<file path="config.mk">
export PLATFORM = ihp-sg13g2
export DESIGN_NAME = sseg_rx
export DESIGN_NICKNAME = d
export VERILOG_FILES = /design/src/rtl/sseg_pkg.sv /design/src/rtl/sseg_rx_sync_edge.sv /design/src/rtl/sseg_rx.sv
export SDC_FILE = /design/constraint.sdc
export NUM_CORES = 1
export LEC_CHECK = 0
export BUFFER_PORTS_ARGS = -buffer_cell sg13g2_buf_2
export CORE_MARGIN = 17
export CORE_UTILIZATION = 45
export DETAILED_ROUTE_END_ITERATION = 16
export PLACE_DENSITY = 0.72
export SLEW_MARGIN = 20
export SYNTH_ARGS = -nofsm -noshare
export SYNTH_HDL_FRONTEND = slang
export SYNTH_SLANG_ARGS = --single-unit
</file>
<file path="constraint.sdc">
create_clock -name clk -period 2.05 [get_ports clk]
set_input_delay 0.41 -clock clk [delete_from_list [all_inputs] [get_ports clk]]
set_output_delay 0.41 -clock clk [all_outputs]
set_load 0.03 [all_outputs]
</file>
<file path="src/rtl/sseg_pkg.sv">
// Shared constants for the seven-segment link receiver: default frame width,
// receiver FSM state encoding and the digit blank code used by the decoder.
package sseg_pkg;

  localparam int SSEG_FRAME_BITS = 64;

  localparam logic [3:0] SSEG_DIGIT_BLANK = 4'hf;

  typedef enum logic [1:0] {
    ST_IDLE  = 2'd0,
    ST_SHIFT = 2'd1,
    ST_CHECK = 2'd2
  } sseg_state_e;

endpackage

</file>
<file path="src/rtl/sseg_rx_sync_edge.sv">
// Multi-flop synchronizer with registered rise/fall strobes. The level output
// is the edge-detect register, so it lines up with the strobes cycle for cycle.
module sync_edge #(
  parameter int   SYNC_STAGES = 2,
  parameter logic RST_VAL     = 1'b0
) (
  input  logic clk,
  input  logic rst,
  input  logic din_i,
  output logic lvl_o,
  output logic rise_o,
  output logic fall_o
);

  logic [SYNC_STAGES-1:0] sync_q, sync_d;
  logic                   prev_q, prev_d;
  logic                   rise_q, rise_d;
  logic                   fall_q, fall_d;

  always_comb begin
    sync_d = {sync_q[SYNC_STAGES-2:0], din_i};
    prev_d = sync_q[SYNC_STAGES-1];
    rise_d = sync_q[SYNC_STAGES-1] & ~prev_q;
    fall_d = ~sync_q[SYNC_STAGES-1] & prev_q;
  end

  always_ff @(posedge clk or negedge rst) begin
    if (!rst) begin
      sync_q <= {SYNC_STAGES{RST_VAL}};
      prev_q <= RST_VAL;
      rise_q <= 1'b0;
      fall_q <= 1'b0;
    end else begin
      sync_q <= sync_d;
      prev_q <= prev_d;
      rise_q <= rise_d;
      fall_q <= fall_d;
    end
  end

  assign lvl_o  = prev_q;
  assign rise_o = rise_q;
  assign fall_o = fall_q;

endmodule

</file>
<file path="src/rtl/sseg_rx.sv">
// Seven-segment link receiver: rebuilds the serial frame and flags bad lengths.
// Define SSEG_RX_FRAME_CNT_EN to add the good/error frame counters.
module sseg_rx
  import sseg_pkg::*;
#(
  parameter int FRAME_BITS  = SSEG_FRAME_BITS,
  parameter int SYNC_STAGES = 2,
  parameter int CNT_W       = 7
) (
  input  logic                  clk,
  input  logic                  rst,
  input  logic                  sclk_i,
  input  logic                  load_i,
  input  logic                  sdi,
  output logic [FRAME_BITS-1:0] seg_o,
  output logic                  frame_vld,
  output logic                  frame_err,
  output logic                  busy
`ifdef SSEG_RX_FRAME_CNT_EN
  ,
  output logic [15:0]           good_cnt,
  output logic [7:0]            err_cnt
`endif
);

  localparam logic [CNT_W-1:0] FULL_CNT = CNT_W'(FRAME_BITS);
  localparam logic [CNT_W-1:0] CNT_MAX  = {CNT_W{1'b1}};

  logic sclk_lvl, sclk_re, sclk_fe;
  logic load_lvl, load_re, load_fe;
  logic sdi_s, sdi_re, sdi_fe;
  logic unused_sync;

  sync_edge #(.SYNC_STAGES(SYNC_STAGES), .RST_VAL(1'b0)) u_sync_sclk (
    .clk(clk), .rst(rst), .din_i(sclk_i),
    .lvl_o(sclk_lvl), .rise_o(sclk_re), .fall_o(sclk_fe)
  );

  // Link idles high, so the load chain resets to 1 to avoid a false fall.
  sync_edge #(.SYNC_STAGES(SYNC_STAGES), .RST_VAL(1'b1)) u_sync_load (
    .clk(clk), .rst(rst), .din_i(load_i),
    .lvl_o(load_lvl), .rise_o(load_re), .fall_o(load_fe)
  );

  sync_edge #(.SYNC_STAGES(SYNC_STAGES), .RST_VAL(1'b0)) u_sync_sdi (
    .clk(clk), .rst(rst), .din_i(sdi),
    .lvl_o(sdi_s), .rise_o(sdi_re), .fall_o(sdi_fe)
  );

  assign unused_sync = ^{sclk_lvl, sclk_fe, load_lvl, sdi_re, sdi_fe};

  sseg_state_e             state_q, state_d;
  logic [FRAME_BITS-1:0]   shreg_q, shreg_d;
  logic [FRAME_BITS-1:0]   seg_q, seg_d;
  logic [CNT_W-1:0]        cnt_q, cnt_d;
  logic                    vld_q, vld_d;
  logic                    err_q, err_d;

  always_ff @(posedge clk or negedge rst) begin
    if (!rst) begin
      state_q <= ST_IDLE;
    end else begin
      state_q <= state_d;
    end
  end

  always_comb begin
    state_d = state_q;
    case (state_q)
      ST_IDLE:  if (load_fe) state_d = ST_SHIFT;
      ST_SHIFT: if (load_re) state_d = ST_CHECK;
      default:  state_d = ST_IDLE;
    endcase
  end

  // A coincident sclk_re and load_re in SHIFT still shifts the final bit.
  always_comb begin
    shreg_d = shreg_q;
    seg_d   = seg_q;
    cnt_d   = cnt_q;
    vld_d   = 1'b0;
    err_d   = 1'b0;
    case (state_q)
      ST_IDLE: begin
        if (load_fe) cnt_d = '0;
      end
      ST_SHIFT: begin
        if (sclk_re) begin
          shreg_d = {shreg_q[FRAME_BITS-2:0], sdi_s};
          if (cnt_q != CNT_MAX) cnt_d = cnt_q + CNT_W'(1);
        end
      end
      ST_CHECK: begin
        cnt_d = '0;
        if (cnt_q == FULL_CNT) begin
          seg_d = shreg_q;
          vld_d = 1'b1;
        end else begin
          err_d = 1'b1;
        end
      end
      default: cnt_d = '0;
    endcase
  end

  always_ff @(posedge clk or negedge rst) begin
    if (!rst) begin
      shreg_q <= '0;
      seg_q   <= '0;
      cnt_q   <= '0;
      vld_q   <= 1'b0;
      err_q   <= 1'b0;
    end else begin
      shreg_q <= shreg_d;
      seg_q   <= seg_d;
      cnt_q   <= cnt_d;
      vld_q   <= vld_d;
      err_q   <= err_d;
    end
  end

  always_comb begin
    busy      = (state_q == ST_SHIFT);
    seg_o     = seg_q;
    frame_vld = vld_q;
    frame_err = err_q;
  end

`ifdef SSEG_RX_FRAME_CNT_EN
  logic [15:0] good_cnt_q, good_cnt_d;
  logic [7:0]  err_cnt_q, err_cnt_d;

  // Good count wraps; error count sticks at its maximum.
  always_comb begin
    good_cnt_d = good_cnt_q;
    err_cnt_d  = err_cnt_q;
    if (vld_d) good_cnt_d = good_cnt_q + 16'd1;
    if (err_d && (err_cnt_q != 8'hff)) err_cnt_d = err_cnt_q + 8'd1;
  end

  always_ff @(posedge clk or negedge rst) begin
    if (!rst) begin
      good_cnt_q <= '0;
      err_cnt_q  <= '0;
    end else begin
      good_cnt_q <= good_cnt_d;
      err_cnt_q  <= err_cnt_d;
    end
  end

  assign good_cnt = good_cnt_q;
  assign err_cnt  = err_cnt_q;
`endif

endmodule

</file>
# ---- Word level (Yosys, flattened, before mapping)
# Index checks and enable logic that the tools add are counted.
dict set report word_totals {
  wordCells 46
  regBits 151
}
dict set report classes {
  reduce_logical 5
  eq_ne 8
  bitwise 6
  n_mux 11
  addsub 1
}
# op n
set op_table {}
lappend op_table {{7-bit 2-to-1 mux} 3}
lappend op_table {{7-bit one-hot mux with 2 select lines} 1}
lappend op_table {{2-bit by 1-bit inequality test with 1-bit output (second input constant)} 4}
lappend op_table {{7-bit by 1-bit adder with 7-bit output (second input constant)} 1}
lappend op_table {{7-bit equality test (second input constant)} 1}
lappend op_table {{7-bit inequality test (second input constant)} 1}
lappend op_table {{2-bit AND reduction} 3}
lappend op_table {{1-bit 2-to-1 mux} 4}
lappend op_table {{2-bit 2-to-1 mux} 2}
lappend op_table {{2-bit one-hot mux with 2 select lines} 1}
lappend op_table {{1-bit bitwise AND} 3}
lappend op_table {{1-bit NOT} 3}
lappend op_table {{3-bit AND reduction} 1}
lappend op_table {{2-bit by 1-bit equality test with 1-bit output (second input constant)} 1}
lappend op_table {{2-bit equality test (second input constant)} 1}
lappend op_table {{2-bit zero test} 1}

# ---- Logic depth before layout (Yosys ltp)
# Gate-level depths: netlist of the first run.
dict set report logic_depth {
  depth_word 4
  ltp_mapped 7
  mapped_depth_nobuf 4
}

# ---- Modules after synthesis
# From an unflattened synthesis of the first run, not the netlist that was laid out.
dict set report unflattened {
  hier_cells 353
  hier_area_um2 10762.9
}
# mod cells_per_inst instances area_each_um2
set by_module_without_submodules {}
lappend by_module_without_submodules {sseg_rx 330 1 9955.5}
lappend by_module_without_submodules {{sync_edge at u_sync_sclk ...} 7 2 263.1}
lappend by_module_without_submodules {{sync_edge at u_sync_load} 9 1 281.2}

# ---- Worst setup path after synthesis of the first run
# Ideal clock, no wire load.
dict set report synth_timing {
  kind {reg-to-reg}
  from {register state_q[0]}
  to {register shreg_q[12]}
  synth_period_minus_slack_ps 1136
  stages_incl_launch_ff 7
  t_arrival_ps 1014
  setup_time_ps 122
  path_slack_ps 914
  required_ps 1928
  path_cell_list {dfrbpq_1 nor2b_2 and2_1 buf_1 buf_8 buf_4 mux2_1}
}
dict set report synth_between {
  elab_chain_len 2
}
# item line_no
set synth_rtl {}
lappend synth_rtl {{start: declaration} sseg_rx.sv:52} ;# sseg_state_e state_q, state_d;
lappend synth_rtl {{start signal: assignment} sseg_rx.sv:63} ;# state_q <= state_d;
lappend synth_rtl {{2-bit by 1-bit equality test with 1-bit output} n/a}
lappend synth_rtl {{named net busy} sseg_rx.sv:18} ;# output logic busy
lappend synth_rtl {{2-bit AND reduction (no source line)} n/a}
lappend synth_rtl {{end signal: assignment} sseg_rx.sv:114} ;# shreg_q <= shreg_d;
lappend synth_rtl {{end: declaration} sseg_rx.sv:53} ;# logic [FRAME_BITS-1:0] shreg_q, shreg_d;
# The timed path passes the listed nets, and every way through them passes these cells.
# A chain may end at the register's enable or synchronous reset.

# ---- Final worst setup path of the first run
dict set report layout_timing {
  from {register state_q[0]}
  to {register shreg_q[42]}
}
dict set report layout_between {
  elab_chain_len 2
}
# item line_no
set layout_rtl {}
lappend layout_rtl {{2-bit by 1-bit equality test with 1-bit output} sseg_rx.sv:83} ;# case (state_q)
lappend layout_rtl {{2-bit AND reduction (no source line)} n/a}
# Every way passes these cells.

==> flow_summary.toml, run 1 <==
[cells_and_area]
final_nets = 508
area_growth_pct = 21.5
fin_cells = 510
multiInputGateArea_sq_um = 2790
seqCellArea_sq_um = 7400
utilization_pct = 56.9
final_layout_size_suffix_gt1_share_pct = 24.3
antenna_cells = 0
fill_cells = 1065

[power]
power.total_mw = 7.70
p_per_area_nw_per_um2 = 604
leakagePower_nw = 717
ir_drop_mv = 5.56

[floorplan]
ios = 72
dieArea_sq_um = 34900
rows = 39
die_h_um = 187
core_area_sq_um = 22400
nWellTaps = 0
die_w_um = 187
start_util_pct = 46.8

[yosys]
syn_nets = 355
syn_avg_cell_area_sq_um = 30.0
ys_warn_count = 1
syn_area_sq_um = 10500
ys_types = 25
synth_seq_cells = 151
synthCells = 350
synthFlopType = "dfrbpq_1"
ys_seq_area_share_pct = 70.5

[min_path]
hp-start = "sdi"
hold_class = "in -> reg"
hold_depth = 1
holdPathEnd = "u_sync_sdi.sync_q[0]"

[route]
ant_nets = 0
post_drt_via_cell_ratio = 6.14
drc = 0
wirelength_mm = 15.4
wl_metal3_mm = 6.83
wl_metal4_um = 198
drt-initial-drc-count = 134
wl_per_cell_um = 30.2
num_vias = 3133
drtPass1Iterations = 4
wl_metal2_mm = 8.36

[sta]
report.final.slew_viol_count = 0
worst_pin_slew_ps = 264
fmax_mhz = 719
post-route-period-util_pct = 67.8
clock_skew_ps = 6.40
fin_tns_setup_ps = 0
drv_fanout = 1
fin_crit_ps = 1390
hold_violations = 0
relSlewSlack_pct = 89.5
setup_viol = 0
grt_setup_unrepaired = "false"

[critical_path]
worstReg2RegEnd = "shreg_q[42]"
r2r-start = "state_q[0]"
arrival_ps = 1640
cpMaxStageDelayCell = "buf_1"
crit_path_max_fanout = 8
crit_type = "reg -> reg"
cpMostUsedCell = "buf_1"
rr_worst_depth = 5
path_cells = "nor2b_2, and2_1, buf_1, buf_1, mux2_1"
cp_top_family = "simple AND/OR/NAND/NOR gates"
endpoint_kind = "flip-flop"
slowest_delay_ps = 240
worst_setup_path_start_kind = "flip-flop"
rrSetupSlack_ps = 660
required_ps = 2300
crit_buf_inv = 2

[outcome]
violations = "fanout limit"
status = "finished, violations left"

[placement]
portBuffers = 71
gp_congestion = 0.503
place_inst = 452
dp_hpwl_mm = 11.1

[clock_network]
cts_buffers = 49
cts_setup_buffers = 0
clock_latency_ps = 370
cts_sinks = 151
ctsResizeCount = 0
htree_num_levels = 5
cts_root_buf = "buf_8"
hold_buffers = 0
cts_tree = "built"
cts.reportedPaths.clkPinSlew_ps = 20
clock_path_buffers = 3

[global_routing]
grt_usage_pct = 6.20
grt_pass1_vias = 3663
antenna_found_initial = 0
grt_pass1_wl_mm = 24.5
overflow = 0
grt_max_degree = 17

[job]
cap_violations = 0
routing by layer:
layer | vias to the layer above | track usage, % | part of all wire, %
Metal1 | 1679 | - | -
Metal2 | 1422 | 14.8 | 54
Metal3 | 32 | 10.3 | 44
Metal4 | 0 | 0.245 | 1.3
Metal5 | - | 0 | 0
layout by cell type (no fill, tap or decap):
| cell type | count |
|---|---|
| a22oi_1 | 2 |
| nor4_1 | 1 |
| nor2b_2 | 1 |
| and2_1 | 4 |
| nand2b_1 | 4 |
| buf_2 | 72 |
| nand3_1 | 1 |
| mux2_1 | 128 |
| a21o_1 | 1 |
| or2_1 | 2 |
| nor2_1 | 6 |
| nor2b_1 | 6 |
| inv_2 | 1 |
| inv_4 | 1 |
| buf_16 | 16 |
| or4_1 | 2 |
| dfrbpq_1 | 151 |
| nand4_1 | 1 |
| buf_1 | 45 |
| o21ai_1 | 7 |
| inv_1 | 11 |
| a21oi_1 | 2 |
| nor3_1 | 4 |
| buf_8 | 33 |
| nand2_1 | 8 |
flip-flops by register name (all words and copies together) (netlist names), 2 cells and up:
signal,count
seg_o,64
shreg_q,64
cnt_q,7
state_q,2
u_sync_load.sync_q,2
u_sync_sclk.sync_q,2
u_sync_sdi.sync_q,2
synth_stat cells (2+ instances only):
cell type,count,share of area [%]
and2_1,4,0.35
mux2_1,128,22
nor2_1,6,0.42
buf_4,4,0.55
a22oi_1,2,0.21
nor2b_1,6,0.52
nand2_1,8,0.55
nand2b_1,4,0.35
buf_8,8,1.8
or2_1,2,0.17
nor3_1,4,0.35
dfrbpq_1,151,71
a21oi_1,2,0.17
o21ai_1,7,0.61
or4_1,2,0.28
buf_2,2,0.17
inv_1,2,0.10
where the power goes:
part	switching [mW]	internal [mW]
clock	0.961	2.32
combinational	0.117	0.111
sequential	0.0605	4.13
stage by stage:
stage                     cell area, sq um  setup WS [ps]  hold WS (ps)
after floorplan                      10500            914           184
after global placement               11200            650           184
after detailed placement             11200            650           184
after CTS                            12800            645           113
after global routing                 12800            529           110
final                                12800            660           134
logic make-up after synthesis:
logic type,count (synthesis),synth area share [%]
simple gates,40,3.39
mux,128,22.1
buf+inv,19,2.87
flops,151,70.5
compound gates,12,1.11
worst max-delay path by stage:
stage / start / to / slack, ps / cells after the start
final: state_q[0] / shreg_q[42] / 660 / 5
after global routing: state_q[0] / shreg_q[55] / 530 / 5
after CTS: state_q[0] / shreg_q[55] / 650 / 5
after detailed placement: state_q[0] / shreg_q[42] / 650 / 5
after global placement: state_q[0] / shreg_q[57] / 650 / 5
after floorplan: state_q[0] / shreg_q[12] / 910 / 6
cell type report:
| cell class | count | area share [%] |
|---|---|---|
| inverter | 4 | 0.228 |
| timing repair buffer | 117 | 7.68 |
| clock inverter | 9 | 0.384 |
| multi-input combinational | 180 | 21.9 |
| sequential | 151 | 58.0 |
| clock buffer | 49 | 11.8 |
(Power assumes the default switching activity.)
==> inputs of run 2 (changes only) <==
- clock period: 2.05 -> 1.4 ns (I/O delays scaled with it)
==> run 2 against run 1 <==
Compared with the run above: the run still ends with fanout limit unresolved; cell count up 1.6%; sequential cell count unchanged; clock power up 47%; clock-buffer cell count unchanged; largest cell class unchanged.
==> flow_summary.toml, run 2 (synthesis gave the netlist of run 1 again) <==
[outcome]
status = "finished, violations left"
violations = "fanout limit"

[global_routing]
overflow = 0
antenna_found_initial = 0
grt_usage_pct = 6.13
grt_max_degree = 17
grt_pass1_vias = 3641
grt_pass1_wl_mm = 24.2

[cells_and_area]
seqCellArea_sq_um = 7400
fill_cells = 1080
final_layout_size_suffix_gt1_share_pct = 26.8
final_nets = 516
layout_commonest_cell = "dfrbpq_1"
multiInputGateArea_sq_um = 2790
area_growth_pct = 22.9
fin_cells = 518
mostFrequentLayoutCells = "dfrbpq_1 (151), mux2_1 (128), buf_2 (84), buf_1 (36), buf_8 (35)"
antenna_cells = 0

[sta]
hold_violations = 0
report.final.slew_viol_count = 0
fin_crit_ps = 1270
post-route-period-util_pct = 90.4
worst_pin_slew_ps = 228
clock_skew_ps = 3.21
drv_fanout = 1
fmax_mhz = 790
setup_viol = 0
relSlewSlack_pct = 90.9
grt_setup_unrepaired = "false"
fin_tns_setup_ps = 0

[critical_path]
arrival_ps = 1510
required_ps = 1640
endpoint_kind = "flip-flop"
crit_type = "reg -> reg"
rr_worst_depth = 6
crit_path_max_fanout = 8
worst_setup_path_start_kind = "flip-flop"

[min_path]
hold_depth = 2
hold_class = "in -> reg"

[clock_network]
clock_path_buffers = 3
clock_latency_ps = 360
cts_root_buf = "buf_8"
cts_setup_buffers = 0
cts_buffers = 49
htree_num_levels = 5
cts_sinks = 151
cts.reportedPaths.clkPinSlew_ps = 30
ctsResizeCount = 0
cts_tree = "built"

[power]
p_per_area_nw_per_um2 = 876
leakagePower_nw = 705
ir_drop_mv = 13.6

[route]
drtPass1Iterations = 4
post_drt_via_cell_ratio = 6.03
wl_metal4_um = 136
wl_metal3_mm = 6.84
wl_metal2_mm = 8.14
wl_per_cell_um = 29.2
ant_nets = 0
wirelength_mm = 15.1
drt-initial-drc-count = 145
num_vias = 3126
highest_layer = "Metal4"
drc = 0

[placement]
gp_congestion = 0.504
dp_hpwl_mm = 10.9
place_inst = 458
portBuffers = 71

[floorplan]
start_util_pct = 46.8
ios = 72
nWellTaps = 0
die_w_um = 187
dieArea_sq_um = 34900
die_h_um = 187
rows = 39
core_area_sq_um = 22400

[job]
cap_violations = 0
run 2: path summary, 6_finish.rpt:
path | end | slack [ps] | startpoint
min reg2reg | u_sync_sdi.lvl_o | 190 | u_sync_sdi.sync_q[1]
min | u_sync_load.sync_q[0] | 40 | load_i
max reg2reg | seg_o[14] | 130 | cnt_q[0]
max in group asynchronous | seg_o[42] | 720 | rst
max | seg_o[14] | 130 | cnt_q[0]
min in group asynchronous | shreg_q[52] | 270 | rst
run 2: per-layer routing:
layer   vias up  track usage (%)
Metal5        -                0
Metal4        0                0
Metal3       35             10.2
Metal2     1408             14.8
Metal1     1683                -
run 2: timing repair:
action | CTS | global route
endpoints found under the setup margin | 0 | 0
hold buffers | 2 | 0
endpoints found under the hold margin | 2 | 0
run 2: critical path, stage by stage (launching register included):
cell and delay, ps:
dfrbpq_1 220, inv_4 40, nand4_1 140, or4_1 250, buf_4 130, buf_1 190, mux2_1 180
run 2: area by class of cell:
type / instances / area share [%]
flip-flops and latches: 151 / 57.4
repair buffers: 125 / 8.67
multi-input cells: 180 / 21.7
clock inverters: 9 / 0.380
inverters: 4 / 0.225
clock buffers: 49 / 11.7
run 2: per-stage QoR:
stage | area, sq um | power, mW | hold WS [ps] | setup WS (ps) | utilization, %
2_1_floorplan | 10500 | 6.38 | 184 | 264 | -
3_3_place_gp | 11300 | 6.50 | 184 | 191 | 50.4
3_5_place_dp | 11300 | 6.51 | 184 | 127 | 50.4
4_1_cts | 12900 | 11.4 | 29.1 | 124 | 57.5
5_1_grt | 12900 | 11.6 | 26.2 | 45.8 | 57.5
6_report | 12900 | 11.3 | 40.9 | 134 | 57.5
run 2: report_power, final:
group	switching, mW	total, mW	internal (mW)
clock	1.42	4.82	3.40
combinational	0.174	0.349	0.175
sequential	0.0798	6.12	6.04
==> inputs of run 3 (changes only) <==
- CTS_BUF_LIST: unset -> sg13g2_buf_16
==> run 3 against run 2 <==
Compared with the run above: the run still ends with fanout limit unresolved; non-clock buffer count shrank 2; sequential power about the same; combinational power about the same; via count shrank 0.42%; final area grew 5.3%; die area stayed put; cell count down 0.39%; clock skew increased by 1.3 ps; critical path depth unchanged; critical endpoint unchanged.
==> flow_summary.toml, run 3 (synthesis gave the netlist of run 1 again) <==
[critical_path]
slowest_delay_ps = 250
worst_setup_path_start_kind = "flip-flop"
path_cells = "inv_4, nand4_1, or4_1, buf_4, buf_1, mux2_1"
crit_path_max_fanout = 8
rr_worst_depth = 6
arrival_ps = 1430
crit_type = "reg -> reg"
cpMaxStageDelayCell = "or4_1"
endpoint_kind = "flip-flop"
required_ps = 1560

[sta]
clock_skew_ps = 4.47
timing.final.ws_setup_ps = 126
report.final.slew_viol_count = 0
setup_viol = 0
fin_tns_setup_ps = 0
grt_setup_unrepaired = "false"
post-route-period-util_pct = 91.0
worst_pin_slew_ps = 240
whs_ps = 90.3
hold_violations = 0
fmax_mhz = 785
relSlewSlack_pct = 90.4
fin_crit_ps = 1270
drv_fanout = 1

[placement]
dp_hpwl_mm = 10.9
gp_congestion = 0.504
portBuffers = 71
dp_slack_ps = 127
place_inst = 458

[power]
leakagePower_nw = 687
comb_power_share_pct = 2.6
power.total_mw = 13.3
p_sw_mw = 1.96
ir_drop_mv = 21.6
intPower_mw = 11.3
p_per_area_nw_per_um2 = 977
clkPwrFrac_pct = 51.2
power_frac_seq_pct = 46.2
switching_share_pct = 14.8

[route]
drc = 0
wl_per_cell_um = 29.5
drtPass1Iterations = 4
post_drt_via_cell_ratio = 6.03
num_vias = 3113
ant_nets = 0
wirelength_mm = 15.2
drt-initial-drc-count = 139

[clock_network]
hold_buffers = 0
cts_root_buf = "buf_16"
cts_sinks = 151
cts_setup_buffers = 0
ctsResizeCount = 0
clock_path_buffers = 3
htree_num_levels = 5
clock_latency_ps = 280
cts_tree = "built"
cts_buffers = 49
cts.reportedPaths.clkPinSlew_ps = 20

[global_routing]
grt_pass1_vias = 3657
grt_usage_pct = 6.21
grt_pass1_wl_mm = 24.5
overflow = 0
antenna_found_initial = 0
grt_max_degree = 17

[cells_and_area]
mostFrequentLayoutCells = "dfrbpq_1 (151), mux2_1 (128), buf_2 (84), buf_16 (49), buf_1 (36)"
fin_cells = 516
multiInputGateArea_sq_um = 2790
fill_cells = 1015
seqCellArea_sq_um = 7400
layout_commonest_cell = "dfrbpq_1"
antenna_cells = 0
final_layout_size_suffix_gt1_share_pct = 26.9
final_nets = 514
area_growth_pct = 29.4

[floorplan]
core_area_sq_um = 22400
rows = 39
ios = 72
dieArea_sq_um = 34900
start_util_pct = 46.8
nWellTaps = 0
die_h_um = 187
die_w_um = 187

[outcome]
violations = "fanout limit"
status = "finished, violations left"

[job]
cap_violations = 0

[min_path]
hold_depth = 1
hold_class = "in -> reg"
==> run 3: metrics by stage <==
| step | util (%) | area (sq um) |
|---|---|---|
| after floorplan | - | 10500 |
| after global placement | 50.4 | 11300 |
| after CTS | 60.5 | 13600 |
| final | 60.5 | 13600 |
| after detailed placement | 50.4 | 11300 |
| after global routing | 60.5 | 13600 |
==> run 3: power groups by stage <==
stage	sequential [mW]	clock, mW	combinational (mW)
2_1_floorplan	6.15	0	0.233
3_3_place_gp	6.16	0	0.339
3_5_place_dp	6.17	0	0.346
4_1_cts	6.13	6.85	0.351
5_1_grt	6.14	7.05	0.384
6_report	6.13	6.79	0.346
==> run 3: worst paths after layout <==
kind,from,end,slack (ps)
worst min-delay path,sdi,u_sync_sdi.sync_q[0],90
worst max-delay path,cnt_q[0],seg_o[14],130
worst max register to register,cnt_q[0],seg_o[14],130
worst min register to register,u_sync_sdi.sync_q[1],u_sync_sdi.lvl_o,190
max in group asynchronous,rst,seg_o[42],640
min in group asynchronous,rst,shreg_q[52],360
==> run 3: layout make-up <==
class / count / share of cell area, %
clock buffer: 49 / 16.4
inverter: 4 / 0.214
multi-input combinational: 180 / 20.6
sequential: 151 / 54.5
timing repair buffer: 123 / 7.99
clock inverter: 9 / 0.361
==> run 3: critical path: cells and delay by family, from the launching register on <==
kind          cells  cell delay [ps]
mux               1              180
flops             1              210
simple gates      2              390
buf+inv           3              360
==> run 3: per-layer routing <==
| metal | wire length [um] | share of wire [%] | GRT usage (%) |
|---|---|---|---|
| Metal3 | 6890 | 45 | 10.3 |
| Metal4 | 137 | 0.90 | 0.270 |
| Metal2 | 8220 | 54 | 14.7 |
| Metal5 | 0 | 0 | 0 |
